`config.mk`:
```
export PLATFORM = ihp-sg13g2
export DESIGN_NAME = oled_spi_receiver
export DESIGN_NICKNAME = d
export VERILOG_FILES = /design/src/rtl/oled_pkg.sv /design/src/rtl/oled_spi_deserialiser.sv /design/src/rtl/oled_spi_receiver.sv
export SDC_FILE = /design/constraint.sdc
export NUM_CORES = 1
export LEC_CHECK = 0
export CAP_MARGIN = 20
export CORE_MARGIN = 22
export CORE_UTILIZATION = 56
export DETAILED_ROUTE_END_ITERATION = 8
export DONT_BUFFER_PORTS = 1
export PLACE_DENSITY = 0.81
export SYNTH_ARGS = -nofsm -noshare
export SYNTH_HDL_FRONTEND = slang
export SYNTH_HIERARCHICAL = 1
export SYNTH_SLANG_ARGS = --single-unit
```
`constraint.sdc`:
```
create_clock -name HCLK -period 1.02 [get_ports HCLK]
set_input_delay 0.051 -clock HCLK [delete_from_list [all_inputs] [get_ports HCLK]]
set_output_delay 0.051 -clock HCLK [all_outputs]
set_load 0.02 [all_outputs]
```
`src/rtl/oled_pkg.sv`:
```
// Shared constants and decoder state type for the OLED serial link receiver.
// Latency: n/a (declarations only).
// Backpressure: n/a.
package oled_pkg;

  // Command opcodes carried on the link with DnC = 0
  localparam logic [7:0] SET_X     = 8'h15;
  localparam logic [7:0] SET_Y     = 8'h75;
  localparam logic [7:0] SET_PIXEL = 8'h5C;

  // Panel geometry and the default highest legal addresses
  localparam int PICTURE_WIDTH  = 96;
  localparam int PICTURE_HEIGHT = 64;
  localparam int COLUMN_MAX     = PICTURE_WIDTH - 1;
  localparam int ROW_MAX        = PICTURE_HEIGHT - 1;

  // What the next data byte means to the command decoder
  typedef enum logic [2:0] {
    ST_IDLE,
    ST_COL_START,
    ST_COL_END,
    ST_ROW_START,
    ST_ROW_END,
    ST_PIX_HI,
    ST_PIX_LO
  } dec_state_t;

endpackage

```
`src/rtl/oled_spi_deserialiser.sv`:
```
// Samples nCS/DnC/SDIN/SCLK on HCLK and reassembles MSB-first bytes.
// Latency: byte_valid one cycle after the HCLK edge that samples the 8th SCLK rise.
// Backpressure: none; a partial byte is dropped (and flagged) when nCS rises.
module oled_spi_deserialiser
  import oled_pkg::*;
(
  input  logic       HCLK,
  input  logic       HRESETn,
  input  logic       nCS,
  input  logic       DnC,
  input  logic       SDIN,
  input  logic       SCLK,
  input  logic       clear,
  output logic       byte_valid,
  output logic [7:0] byte_data,
  output logic       byte_dnc,
  output logic       frame_error
);

  logic       r_sclk_q;
  logic [6:0] r_shift;
  logic [2:0] r_bit_cnt;
  logic       w_rise;

  // SCLK shares HCLK's clock domain, so a registered copy is enough for edge detect
  assign w_rise = SCLK && !r_sclk_q && !nCS;

  // Shift in bits on each qualified rise; emit the byte on the 8th, drop partials on deselect
  always_ff @(posedge HCLK or negedge HRESETn) begin
    if (!HRESETn) begin
      r_sclk_q   <= 1'b0;
      r_shift    <= '0;
      r_bit_cnt  <= '0;
      byte_valid <= 1'b0;
      byte_data  <= '0;
      byte_dnc   <= 1'b0;
    end else begin
      r_sclk_q   <= SCLK;
      byte_valid <= 1'b0;
      if (nCS) begin
        r_bit_cnt <= '0;
      end else if (w_rise) begin
        r_shift <= {r_shift[5:0], SDIN};
        if (r_bit_cnt == 3'd7) begin
          byte_valid <= 1'b1;
          byte_data  <= {r_shift, SDIN};
          byte_dnc   <= DnC;
          r_bit_cnt  <= '0;
        end else begin
          r_bit_cnt <= r_bit_cnt + 3'd1;
        end
      end
    end
  end

  // Sticky flag: chip select released with a byte half received; clear takes priority
  always_ff @(posedge HCLK or negedge HRESETn) begin
    if (!HRESETn) begin
      frame_error <= 1'b0;
    end else if (clear) begin
      frame_error <= 1'b0;
    end else if (nCS && (r_bit_cnt != 3'd0)) begin
      frame_error <= 1'b1;
    end
  end

endmodule

```
`src/rtl/oled_spi_receiver.sv`:
```
// Decodes SetX/SetY/SetPixel from the OLED link and emits one pulse per written pixel.
// Latency: window updates and pixel_valid one cycle after byte_valid.
// Backpressure: none; the link must not exceed one byte per 16 HCLK cycles.
module oled_spi_receiver
  import oled_pkg::*;
#(
  parameter int ColumnMax = COLUMN_MAX,
  parameter int RowMax    = ROW_MAX
) (
  input  logic        HCLK,
  input  logic        HRESETn,
  input  logic        nCS,
  input  logic        DnC,
  input  logic        SDIN,
  input  logic        SCLK,
  input  logic        clear,
  output logic        byte_valid,
  output logic [7:0]  byte_data,
  output logic        byte_dnc,
  output logic        pixel_valid,
  output logic [6:0]  pixel_x,
  output logic [5:0]  pixel_y,
  output logic [15:0] pixel_colour,
  output logic [6:0]  col_start,
  output logic [6:0]  col_end,
  output logic [5:0]  row_start,
  output logic [5:0]  row_end,
  output logic [15:0] pixel_count,
  output logic        frame_error,
  output logic        unknown_cmd
);

  localparam logic [7:0] COL_MAX_B = 8'(ColumnMax);
  localparam logic [7:0] ROW_MAX_B = 8'(RowMax);
  localparam logic [6:0] COL_MAX_X = 7'(ColumnMax);
  localparam logic [5:0] ROW_MAX_Y = 6'(RowMax);

  dec_state_t r_state;
  dec_state_t w_next_state;
  logic [6:0] r_x;
  logic [5:0] r_y;
  logic [7:0] r_pix_hi;
  logic [6:0] w_col_clamp;
  logic [5:0] w_row_clamp;
  logic [6:0] w_x_adv;
  logic [5:0] w_y_adv;
  logic       w_cmd_unknown;
  logic       w_pix_write;

  oled_spi_deserialiser u_deser (
    .HCLK        (HCLK),
    .HRESETn     (HRESETn),
    .nCS         (nCS),
    .DnC         (DnC),
    .SDIN        (SDIN),
    .SCLK        (SCLK),
    .clear       (clear),
    .byte_valid  (byte_valid),
    .byte_data   (byte_data),
    .byte_dnc    (byte_dnc),
    .frame_error (frame_error)
  );

  // Out-of-range addresses saturate at the panel edge
  assign w_col_clamp   = (byte_data > COL_MAX_B) ? COL_MAX_X : byte_data[6:0];
  assign w_row_clamp   = (byte_data > ROW_MAX_B) ? ROW_MAX_Y : byte_data[5:0];
  assign w_pix_write   = byte_valid && byte_dnc && (r_state == ST_PIX_LO);
  assign w_cmd_unknown = byte_valid && !byte_dnc && (byte_data != SET_X) &&
                         (byte_data != SET_Y) && (byte_data != SET_PIXEL);

  // Raster pointer advance; inverted windows still wrap at the panel edge
  always_comb begin
    w_x_adv = r_x;
    w_y_adv = r_y;
    if (r_x == col_end) begin
      w_x_adv = col_start;
      if (r_y == row_end)        w_y_adv = row_start;
      else if (r_y == ROW_MAX_Y) w_y_adv = '0;
      else                       w_y_adv = r_y + 6'd1;
    end else if (r_x == COL_MAX_X) begin
      w_x_adv = '0;
    end else begin
      w_x_adv = r_x + 7'd1;
    end
  end

  // Decoder state register
  always_ff @(posedge HCLK or negedge HRESETn) begin
    if (!HRESETn) r_state <= ST_IDLE;
    else          r_state <= w_next_state;
  end

  // Next state: commands restart decoding from any state, data bytes step argument parsing
  always_comb begin
    w_next_state = r_state;
    if (byte_valid) begin
      if (!byte_dnc) begin
        case (byte_data)
          SET_X:     w_next_state = ST_COL_START;
          SET_Y:     w_next_state = ST_ROW_START;
          SET_PIXEL: w_next_state = ST_PIX_HI;
          default:   w_next_state = ST_IDLE;
        endcase
      end else begin
        case (r_state)
          ST_COL_START: w_next_state = ST_COL_END;
          ST_COL_END:   w_next_state = ST_IDLE;
          ST_ROW_START: w_next_state = ST_ROW_END;
          ST_ROW_END:   w_next_state = ST_IDLE;
          ST_PIX_HI:    w_next_state = ST_PIX_LO;
          ST_PIX_LO:    w_next_state = ST_PIX_HI;
          default:      w_next_state = ST_IDLE;
        endcase
      end
    end
  end

  // Window, pointer and pixel output updates driven by data bytes
  always_ff @(posedge HCLK or negedge HRESETn) begin
    if (!HRESETn) begin
      col_start    <= '0;
      col_end      <= COL_MAX_X;
      row_start    <= '0;
      row_end      <= ROW_MAX_Y;
      r_x          <= '0;
      r_y          <= '0;
      r_pix_hi     <= '0;
      pixel_valid  <= 1'b0;
      pixel_x      <= '0;
      pixel_y      <= '0;
      pixel_colour <= '0;
    end else begin
      pixel_valid <= 1'b0;
      if (byte_valid && byte_dnc) begin
        case (r_state)
          ST_COL_START: col_start <= w_col_clamp;
          ST_COL_END: begin
            col_end <= w_col_clamp;
            r_x     <= col_start;
          end
          ST_ROW_START: row_start <= w_row_clamp;
          ST_ROW_END: begin
            row_end <= w_row_clamp;
            r_y     <= row_start;
          end
          ST_PIX_HI: r_pix_hi <= byte_data;
          ST_PIX_LO: begin
            pixel_valid  <= 1'b1;
            pixel_x      <= r_x;
            pixel_y      <= r_y;
            pixel_colour <= {r_pix_hi, byte_data};
            r_x          <= w_x_adv;
            r_y          <= w_y_adv;
          end
          default: ;
        endcase
      end
    end
  end

  // Pixel counter and unknown-command flag; clear beats a same-cycle update
  always_ff @(posedge HCLK or negedge HRESETn) begin
    if (!HRESETn) begin
      pixel_count <= '0;
      unknown_cmd <= 1'b0;
    end else if (clear) begin
      pixel_count <= '0;
      unknown_cmd <= 1'b0;
    end else begin
      if (w_pix_write)   pixel_count <= pixel_count + 16'd1;
      if (w_cmd_unknown) unknown_cmd <= 1'b1;
    end
  end

endmodule

```
**After elaboration in Yosys (flattened, before gate mapping)**

Cells that the tools add are included.

- Register bits after elaboration: 119
- Input bits: 7
- Output and inout bits: 84
- Logic and storage cells: 101

- Add/subtract/negate cells: 4
- Order comparisons: 2
- Equality and inequality tests: 18
- Muxes and demuxes: 26
- Bitwise gates (word level): 1
- Reduce and logical (&&, ||, !) cells: 29

Operators with widths:

| cell | count |
|---|---|
| 2-to-1 mux 16 bit | 2 |
| 2-to-1 mux 6 bit | 4 |
| 2-to-1 mux 7 bit | 3 |
| adder 16 x 1 -> 16 bit, second input constant | 1 |
| equality test 8 x 7 -> 1 bit, second input constant | 2 |
| inequality test 8 x 7 -> 1 bit, second input constant | 2 |
| AND reduction 2 bit | 8 |
| one-hot mux 7 bit (2 select lines) | 1 |
| equality test 3 bit, second input constant | 4 |
| 2-to-1 mux 3 bit | 4 |
| one-hot mux 3 bit (4 select lines) | 1 |
| one-hot mux 6 bit (2 select lines) | 1 |
| nonzero test 2 bit | 6 |
| logical AND 1 bit | 9 |
| 2-to-1 mux 1 bit | 9 |
| one-hot mux 3 bit (3 select lines) | 1 |
| equality test 8 x 5 -> 1 bit, second input constant | 1 |
| > comparator 8 x 6 -> 1 bit, second input constant | 1 |
| > comparator 8 x 7 -> 1 bit, second input constant | 1 |
| inequality test 8 x 5 -> 1 bit, second input constant | 1 |
| adder 7 x 1 -> 7 bit, second input constant | 1 |
| equality test 7 bit | 1 |
| equality test 7 bit, second input constant | 1 |
| adder 6 x 1 -> 6 bit, second input constant | 1 |
| 10 further kinds | 14 |

**Longest topological paths before layout**

Gate-level depths: netlist of the first run.

- Word-level depth: 7
- Depth in mapped cells: 8
- Depth with buffers taken out: 5

**By module**

Netlist of the first run, hierarchy kept.

By module, submodules not included:

| module | times used | cells an instance | area each (um^2) | sequential area each (um^2) |
|---|---|---|---|---|
| oled_spi_receiver | 1 | 451 | 8574.4 | 4751.9 |
| oled_spi_deserialiser | 1 | 56 | 1565.8 | 1077.8 |

**Least setup slack after synthesis of the first run**

No wires, ideal clock.

- Kind: reg2reg
- Start: register u_deser.byte_dnc
- End: register pixel_count[15]
- Setup time: 0.122 ns
- Arrival: 1.075 ns
- Required time: 0.898 ns
- Slack: -0.178 ns
- Stages on the path, launching flop included: 8
- Buffers on the path: 2
- Period minus slack after synthesis: 1.198 ns
- Cell sequence: dfrbpq_1 > buf_4 > nand2_2 > nor4_2 > buf_4 > nand4_1 > xor2_1 > nor2_1

- Cells in the longest elaborated chain, start to end: 3

RTL lines:

| element | RTL line | text |
|---|---|---|
| start, declared | oled_spi_deserialiser.sv:16 | `output logic byte_dnc,` |
| start signal, assigned | oled_spi_deserialiser.sv:47 | `byte_dnc <= DnC;` |
| logical AND 1 bit (2 in a row) | oled_spi_receiver.sv:67 | `assign w_pix_write = byte_valid && byte_dnc && (r_state == ST_PIX_LO);` |
| nonzero test 2 bit (no source line) | n/a |  |
| end signal, assigned | oled_spi_receiver.sv:170 | `if (w_pix_write) pixel_count <= pixel_count + 16'd1;` |
| end, declared | oled_spi_receiver.sv:28 | `output logic [15:0] pixel_count,` |

No other way between the ends.
A chain may end at the register's enable or synchronous reset.

**Worst setup path in the final report of the first run**

- Start: register r_state[1]
- End: register pixel_count[13]

- Cells in the longest elaborated chain, start to end: 3

RTL lines:

| element | RTL line | text |
|---|---|---|
| start, declared | oled_spi_receiver.sv:38 | `dec_state_t r_state;` |
| start signal, assigned | oled_spi_receiver.sv:90 | `else r_state <= w_next_state;` |
| equality test 3 bit | oled_spi_receiver.sv:67 |  |
| logical AND 1 bit | oled_spi_receiver.sv:67 |  |
| nonzero test 2 bit (no source line) | n/a |  |

No other way between the ends.

==> results of run 1 <==
==> final cells by class <==
class | count | share of cell area (%)
clock buffer | 51 | 6.92
clock inverter | 9 | 0.389
multi-input combinational | 316 | 30.5
timing repair buffer | 149 | 13.8
inverter | 43 | 1.97
sequential | 119 | 46.4
==> power breakdown <==
group	internal, mW	switching, mW
Sequential	6.47	0.0582
Clock	2.37	1.45
Combinational	0.0738	0.0255
Total	8.92	1.53
==> final timing paths <==
kind	end	slack (ns)	depth (start not counted)
worst max-delay path	pixel_count[13]	-0.22	8
worst min-delay path	pixel_count[0]	-0.33	1
worst max register to register	pixel_count[13]	-0.22	8
worst min register to register	r_pix_hi[7]	0.29	2
max in group asynchronous	r_x[4]	1.21	0
min in group asynchronous	pixel_count[15]	-0.26	0
==> cells in the mapped netlist, drive strengths merged (2+ instances only) <==
| master | instances | share of area, % |
|---|---|---|
| a21o | 3 | 0.38 |
| a21oi | 21 | 2.0 |
| a221oi | 7 | 1.0 |
| a22oi | 11 | 1.2 |
| and2 | 12 | 1.1 |
| and3 | 2 | 0.25 |
| and4 | 4 | 0.59 |
| buf | 29 | 3.6 |
| dfrbpq | 119 | 57 |
| inv | 43 | 2.3 |
| mux2 | 64 | 11 |
| nand2 | 28 | 2.0 |
| nand2b | 3 | 0.27 |
| nand3 | 8 | 0.72 |
| nand3b | 7 | 0.88 |
| nand4 | 9 | 0.97 |
| nor2 | 52 | 3.8 |
| nor2b | 11 | 0.98 |
| nor3 | 4 | 0.43 |
| nor4 | 6 | 1.1 |
| o21ai | 28 | 2.5 |
| or2 | 2 | 0.18 |
| or3 | 3 | 0.39 |
| xnor2 | 17 | 2.4 |
| xor2 | 13 | 1.9 |
==> timing repair <==
action,CTS,global route
gates resized for setup,32,38
setup buffers,28,13
pin swaps,30,12
endpoints found under the setup margin,59,91
hold endpoints to repair,157,136
==> flip-flops by register name, summed over array words and instances (netlist names), 6 cells and up <==
register and flops:
row_start 6, col_start 7, pixel_count 16, pixel_x 7
row_end 6, pixel_y 6, r_y 6, r_pix_hi 8
col_end 7, r_x 7, u_deser/byte_data 8, pixel_colour 16
u_deser/r_shift 7
==> stage by stage <==
step	std cells	setup WS (ns)	area (um2)	utilization, %
2_1_floorplan	507	-0.106	10300	-
3_3_place_gp	589	-0.0816	10800	61.0
3_5_place_dp	589	-0.152	10800	61.0
4_1_cts	681	-0.183	12300	69.3
5_1_grt	687	-0.377	12600	70.8
6_report	687	-0.222	12600	70.8
==> layout by cell type (no fill, tap or decap), types with 2 or more instances in the layout <==
master	count
mux2_1	62
buf_1	89
inv_1	50
buf_16	3
dfrbpq_1	109
dlygate4sd3_1	5
dfrbpq_2	10
or3_1	2
nor2_2	10
a21oi_1	16
nand3_1	8
and3_1	2
o21ai_1	28
nor2_1	42
and2_1	12
nor3_2	3
and4_1	3
a22oi_1	11
nand4_1	9
xor2_1	13
nand2b_1	3
buf_8	41
nand2_2	12
a21oi_2	5
nand2_1	16
nor4_2	6
xnor2_1	17
mux2_2	2
nor2b_1	9
nor2b_2	2
nand3b_1	7
a21o_1	2
buf_4	39
a221oi_1	7
or2_1	2
buf_2	23
==> critical path, stage by stage (launching register included) <==
cell,delay (ns)
dfrbpq_1,0.19
nand4_1,0.16
nor4_2,0.14
buf_2,0.12
nand4_1,0.12
buf_2,0.13
buf_1,0.09
nor4_2,0.09
a21o_1,0.09
==> cell families after synthesis <==
kind of cell	share of synthesized area, %
simple gates	13.8
flops	57.5
buf+inv	5.87
compound gates	7.05
mux	11.5
xor+xnor	4.29
==> per-layer routing <==
layer | track usage [%] | up-vias | share of wire (%)
Metal5 | 0 | - | 0.13
Metal4 | 0.522 | 2 | 5.4
Metal3 | 12.8 | 180 | 40
Metal2 | 23.4 | 2035 | 55
Metal1 | - | 2177 | -
==> impl_metrics.ini, run 1 <==
[outcome]
status = complete, but fails checks
violations = negative hold slack, max-fanout violations, negative setup slack

[setup_path]
critPathCaptureType = flip-flop
regToRegStartpoint = r_state[1]
crit_path_start = r_state[1]
required_ns = 1.32
startpoint_type = flip-flop
arrival_ns = 1.55
crit_fanout = 3
crit_type = reg -> reg

[pwr]
power_mw = 10.4
peakVddDrop_uv = 19500
p_leak_nw = 429
power_density_mw_per_mm2 = 830

[hold_path]
hp-class = in -> reg
min_from = clear

[clock_tree]
clk_latency_ns = 0.43
cts_root_buf = buf_4
htreeDepth = 5
tritoncts = done
cts.sinks = 119
postCtsHoldBufs = 5
cts_buffer_depth = 3
cts_buffers = 49
clk_pin_slew_ns = 0.04

[sta]
finalMaxSlewViolations = 0
tightest_slew_ns = 0.240
finalHoldWorstSlack_ns = -0.325
maxSlewHeadroom_pct = 90.4
fin_crit_ns = 1.24
hold_violations = 136
timing.final.ws_setup_ns = -0.222
rsz0062_at_grt = true
fin_skew_ns = 0.0126
setup_tns_ns = -7.54
drv_fanout = 1
setup_violations = 68
finalCritPeriodShare_pct = 122
fmax_mhz = 805

[drt]
wl_metal4_um = 1140
via_per_inst = 6.40
drt-metal2-wl_um = 11600
drtIter0Drc = 229
firstDrtPassIters = 4
ant_nets = 0
metal3WireLength_um = 8410
drc = 0
routed_wl_um = 21200
wl_per_cell_um = 30.9
num_vias = 4394

[final_layout]
regArea_mm2 = 0.00585
multi_input_area_mm2 = 0.00384
drive_above_1_share_pct = 23.4
area_growth_pct = 24.2
layout.nets = 685
nFillCells = 715
diodes = 0

[synthesis]
synth_nets = 514
yosys_warnings = 4
synthDistinctLibCells = 38
seq_area_frac_synth_pct = 57.5
syn-cell-area_mm2 = 0.0101
syn_avg_cell_area_um2 = 20.0
ys.flop_type = dfrbpq_1
ys_seq_elements = 119
synthCells = 507

[floorplanning]
taps = 0
die_h_um = 179
die_w_um = 179
rows = 35
start_util_pct = 57.0
dieArea_mm2 = 0.0319
io-pin-count = 91
core-area_mm2 = 0.0178

[run]
drv_cap = 0

[grt]
grt_antenna_before_repair = 0
grt_pass1_wl_um = 31700
grt_start_max_net_pins = 120
grt_usage_pct = 8.86
grt_pass1_vias = 4446
overflow = 0

[placement]
hpwl_um = 14100
portBuffers = 0
gp_congestion = 0.513
Note: power is estimated with default switching activity, not from simulation.
==> run 2, diff against run 1 <==
RECOVER_POWER = 100   (was default)
==> run 2 against run 1 <==
The run still ends with negative hold slack, max-fanout violations, negative setup slack unresolved. Sequential power is essentially flat. Clock skew up 0.0025 ns. Global-route usage is the same. Power about the same. Critical path type unchanged. Largest power group unchanged.
==> impl_metrics.ini, run 2 (same netlist as run 1, synthesis figures left out) <==
[setup_path]
critPathTopFamily = simple AND/OR/NAND/NOR gates
startpoint_type = flip-flop
critPathCaptureType = flip-flop
rrSetupSlack_ns = -0.23
regToRegStartpoint = r_state[1]
worst-path-buf-inv = 3
crit_slowest_cell = dfrbpq_1
crit_path_start = r_state[1]
arrival_ns = 1.55
slowest_delay_ns = 0.19
crit_fanout = 3
path_cells = nand4_1, nor4_2, buf_2, nand4_1, buf_2, buf_1, nor4_2, a21o_1
crit_type = reg -> reg
required_ns = 1.32

[drt]
top_layer = Metal5
wl_metal4_um = 1260
drc = 0
via_per_inst = 6.46
routed_wl_um = 21300
wl_per_cell_um = 30.9
drt-metal2-wl_um = 11500
num_vias = 4440
firstDrtPassIters = 4
ant_nets = 0
metal3WireLength_um = 8480
drtIter0Drc = 225

[clock_tree]
htreeDepth = 5
cts.sinks = 119
clk_pin_slew_ns = 0.04
clk_latency_ns = 0.43
cts_root_buf = buf_4
tritoncts = done
postCtsHoldBufs = 5
cts_buffer_depth = 3
cts_buffers = 49

[hold_path]
min_from = clear
hp-class = in -> reg

[run]
drv_cap = 0

[sta]
setup_tns_ns = -8.59
tightest_slew_ns = 0.244
hold_violations = 136
fin_skew_ns = 0.0151
maxSlewHeadroom_pct = 90.3
finalCritPeriodShare_pct = 122
drv_fanout = 1
fmax_mhz = 802
fin_crit_ns = 1.25
setup_violations = 82
finalMaxSlewViolations = 0
timing.final.ws_setup_ns = -0.227
rsz0062_at_grt = true
finalHoldWorstSlack_ns = -0.325

[floorplanning]
io-pin-count = 91
die_h_um = 179
start_util_pct = 57.0
core-area_mm2 = 0.0178
die_w_um = 179
rows = 35
taps = 0
dieArea_mm2 = 0.0319

[final_layout]
layout.nets = 685
final_cell_mix = dfrbpq_1, buf_1, mux2_1, inv_1, nor2_1
drive_above_1_share_pct = 22.7
area_growth_pct = 23.7
final_common_cell = dfrbpq_1
diodes = 0
reg_top3 = pixel_colour (16), pixel_count (16)
final_util_pct = 70.5

[outcome]
status = complete, but fails checks
violations = negative hold slack, max-fanout violations, negative setup slack

[grt]
grt_start_max_net_pins = 120
overflow = 0
grt_pass1_vias = 4446
grt_pass1_wl_um = 31700
grt_antenna_before_repair = 0
grt_usage_pct = 8.86

[placement]
portBuffers = 0
hpwl_um = 14100
gp_congestion = 0.513

[pwr]
peakVddDrop_uv = 19500
power_density_mw_per_mm2 = 833
power_mw = 10.4
p_leak_nw = 430
[run 2: report_power, final]
group,internal [mW],switching (mW)
Clock,2.37,1.45
Combinational,0.0738,0.0251
Sequential,6.47,0.0584
Total,8.92,1.53
[run 2: per-layer routing]
layer	vias up	global-route usage, %
Metal4	2	0.522
Metal1	2175	-
Metal2	2072	23.4
Metal3	191	12.8
Metal5	-	0
[run 2: area by class of cell]
cell class / count / area (um2)
Sequential cell: 119 / 5840
Fill cell: 722 / 5240
Multi-Input combinational cell: 316 / 3840
Timing Repair Buffer: 149 / 1690
Clock buffer: 51 / 871
Inverter: 43 / 249
Clock inverter: 9 / 49.0
[run 2: final timing paths]
check	cells past startpoint	end
max	8	pixel_count[13]
min	1	pixel_count[0]
max reg2reg	8	pixel_count[13]
min reg2reg	2	r_pix_hi[7]
max in group asynchronous	0	pixel_valid
min in group asynchronous	0	pixel_count[15]
[run 2: what timing repair did]
action,in CTS,in global routing
setup buffers,28,13
pin swaps,30,12
hold endpoints to repair,157,136
gates resized for setup,32,38
setup endpoints to repair,59,91
[run 2: per-stage QoR]
step                      cells  setup WS (ns)  instance area, um2
final                       687         -0.227               12500
after global routing        687         -0.377               12500
after CTS                   681         -0.183               12300
after detailed placement    589         -0.152               10800
after global placement      589        -0.0816               10800
after floorplan             507         -0.106               10300
==> run 3, diff against run 2 <==
TNS_END_PERCENT = 1   (was default)
==> run 3 against run 2 <==
The flow still finishes with violations (negative hold slack, max-fanout violations, negative setup slack). Cell count down 3.8%. First-iteration DRC count down 4.0%. Critical path depth down 2. Sequential power about the same. Routed wire length down 8.7%. Worst setup slack better by 0.091 ns. Clock-buffer cell count down 2. Sequential share of layout area up 2.2 points. Critical endpoint is now r_x[4]. Largest cell class unchanged. Highest routed layer is now Metal4.
==> impl_metrics.ini, run 3 (same netlist as run 1, synthesis figures left out) <==
[placement]
gp_congestion = 0.516
hpwl_um = 13800
dp.cells = 591
portBuffers = 0

[clock_tree]
postCtsHoldBufs = 5
cts.sinks = 119
tritoncts = done
cts_root_buf = buf_4
cts_buffers = 49
clk_latency_ns = 0.42
htreeDepth = 5
clk_pin_slew_ns = 0.04
cts_buffer_depth = 3

[sta]
setup_violations = 57
finalCritPeriodShare_pct = 113
fmax_mhz = 865
maxSlewHeadroom_pct = 88.6
drv_fanout = 1
rsz0062_at_grt = true
fin_skew_ns = 0.00718
hold_violations = 119
fin_crit_ns = 1.16
tightest_slew_ns = 0.285
timing.final.ws_setup_ns = -0.137
finalMaxSlewViolations = 0
finalHoldWorstSlack_ns = -0.260

[drt]
ant_nets = 0
via_per_inst = 6.31
routed_wl_um = 19400
wl_per_cell_um = 29.4
drc = 0
firstDrtPassIters = 4
num_vias = 4170
drtIter0Drc = 216

[grt]
grt_antenna_before_repair = 0
grt_pass1_vias = 4306
overflow = 0
grt_start_max_net_pins = 120
grt_usage_pct = 8.37
grt_pass1_wl_um = 30100

[final_layout]
diodes = 0
area_growth_pct = 18.4
final_cell_mix = dfrbpq_1, buf_1, mux2_1, inv_1, nor2_1
reg_top3 = pixel_colour (16), pixel_count (16)
final_util_pct = 67.5
finalNonFillerCells = 661
final_common_cell = dfrbpq_1
nFillCells = 790
layout.nets = 661
drive_above_1_share_pct = 19.2

[outcome]
violations = negative hold slack, max-fanout violations, negative setup slack
status = complete, but fails checks

[hold_path]
hp-class = in -> async

[floorplanning]
die_h_um = 179
io-pin-count = 91
core-area_mm2 = 0.0178
start_util_pct = 57.0
dieArea_mm2 = 0.0319
taps = 0
die_w_um = 179
rows = 35

[setup_path]
startpoint_type = flip-flop
critPathCaptureType = flip-flop
required_ns = 1.31
crit_fanout = 8
arrival_ns = 1.45
crit_type = reg -> reg

[pwr]
p_switching_mw = 1.53
p_seq_share_pct = 62.6
p_comb_share_pct = 1.0
power_frac_clock_pct = 36.3
peakVddDrop_uv = 13900
p_leak_nw = 446
switching_share_pct = 14.7
power_density_mw_per_mm2 = 868
p_int_mw = 8.90

[run]
drv_cap = 0
==> run 3: cell types whose count changed in the layout (fill, tap and decap cells not counted), moves of 3 or more <==
cell,previous run,this run
buf_8,39,24
nand2_1,16,27
nand2_2,12,1
buf_1,90,81
dfrbpq_1,112,106
dfrbpq_2,7,13
buf_2,26,23
nor2_1,42,45
nor2_2,10,7
==> run 3: area by class of cell <==
cell class              instances  area, um2  area share (%)
clock inverters                 9       49.0           0.408
repair buffers                125       1240            10.4
clock buffers                  49        856            7.13
flip-flops and latches        119       5850            48.8
inverters                      43        234            1.95
multi-input cells             316       3770            31.4
==> run 3: path summary, 6_finish.rpt <==
kind / start / to / slack, ns / depth (start not counted)
worst max-delay path: r_x[3] / r_x[4] / -0.14 / 6
worst min-delay path: HRESETn / pixel_count[5] / -0.26 / 0
worst max register to register: r_x[3] / r_x[4] / -0.14 / 6
worst min register to register: r_pix_hi[6] / r_pix_hi[6] / 0.29 / 2
max in group asynchronous: HRESETn / pixel_x[2] / 1.22 / 0
min in group HCLK: SCLK / u_deser/r_sclk_q / 0.05 / 1
==> run 3: critical path: stages, from the launching register on <==
cell	delay, ns
dfrbpq_1	0.19
xnor2_1	0.11
nor4_2	0.24
a21oi_2	0.13
buf_4	0.13
mux2_1	0.13
a22oi_1	0.09
==> run 3: layer usage <==
metal	vias to the layer above	global-route usage, %	wire length, um
Metal1	2115	-	-
Metal5	-	0	0
Metal2	1938	22.5	10700
Metal3	117	12.1	7960
Metal4	0	0.116	711
==> run 3: metrics by stage <==
step                power, mW  TNS (ns)  worst slack [ns]  area, um2
detailed placement       6.68     -2.25            -0.164      10800
global route             10.7     -7.70            -0.230      12000
global placement         6.67    -0.736           -0.0650      10800
finish                   10.4     -3.03            -0.137      12000
CTS                      10.4     -2.11            -0.126      11900
floorplan                6.66     -3.25            -0.109      10200
==> run 3: power groups by stage <==
stage	combinational [mW]	clock, mW	sequential, mW
6_report	0.107	3.79	6.53
5_1_grt	0.114	4.07	6.53
4_1_cts	0.104	3.80	6.53
3_5_place_dp	0.0831	0	6.60
3_3_place_gp	0.0789	0	6.59
2_1_floorplan	0.0801	0	6.58
==> run 3: repair_timing <==
item                                    4_1_cts  5_1_grt
setup buffers                                 4        0
pin swaps                                    18        4
endpoints found under the setup margin       62       89
resized for setup                            13       23
hold endpoints to repair                    158       90
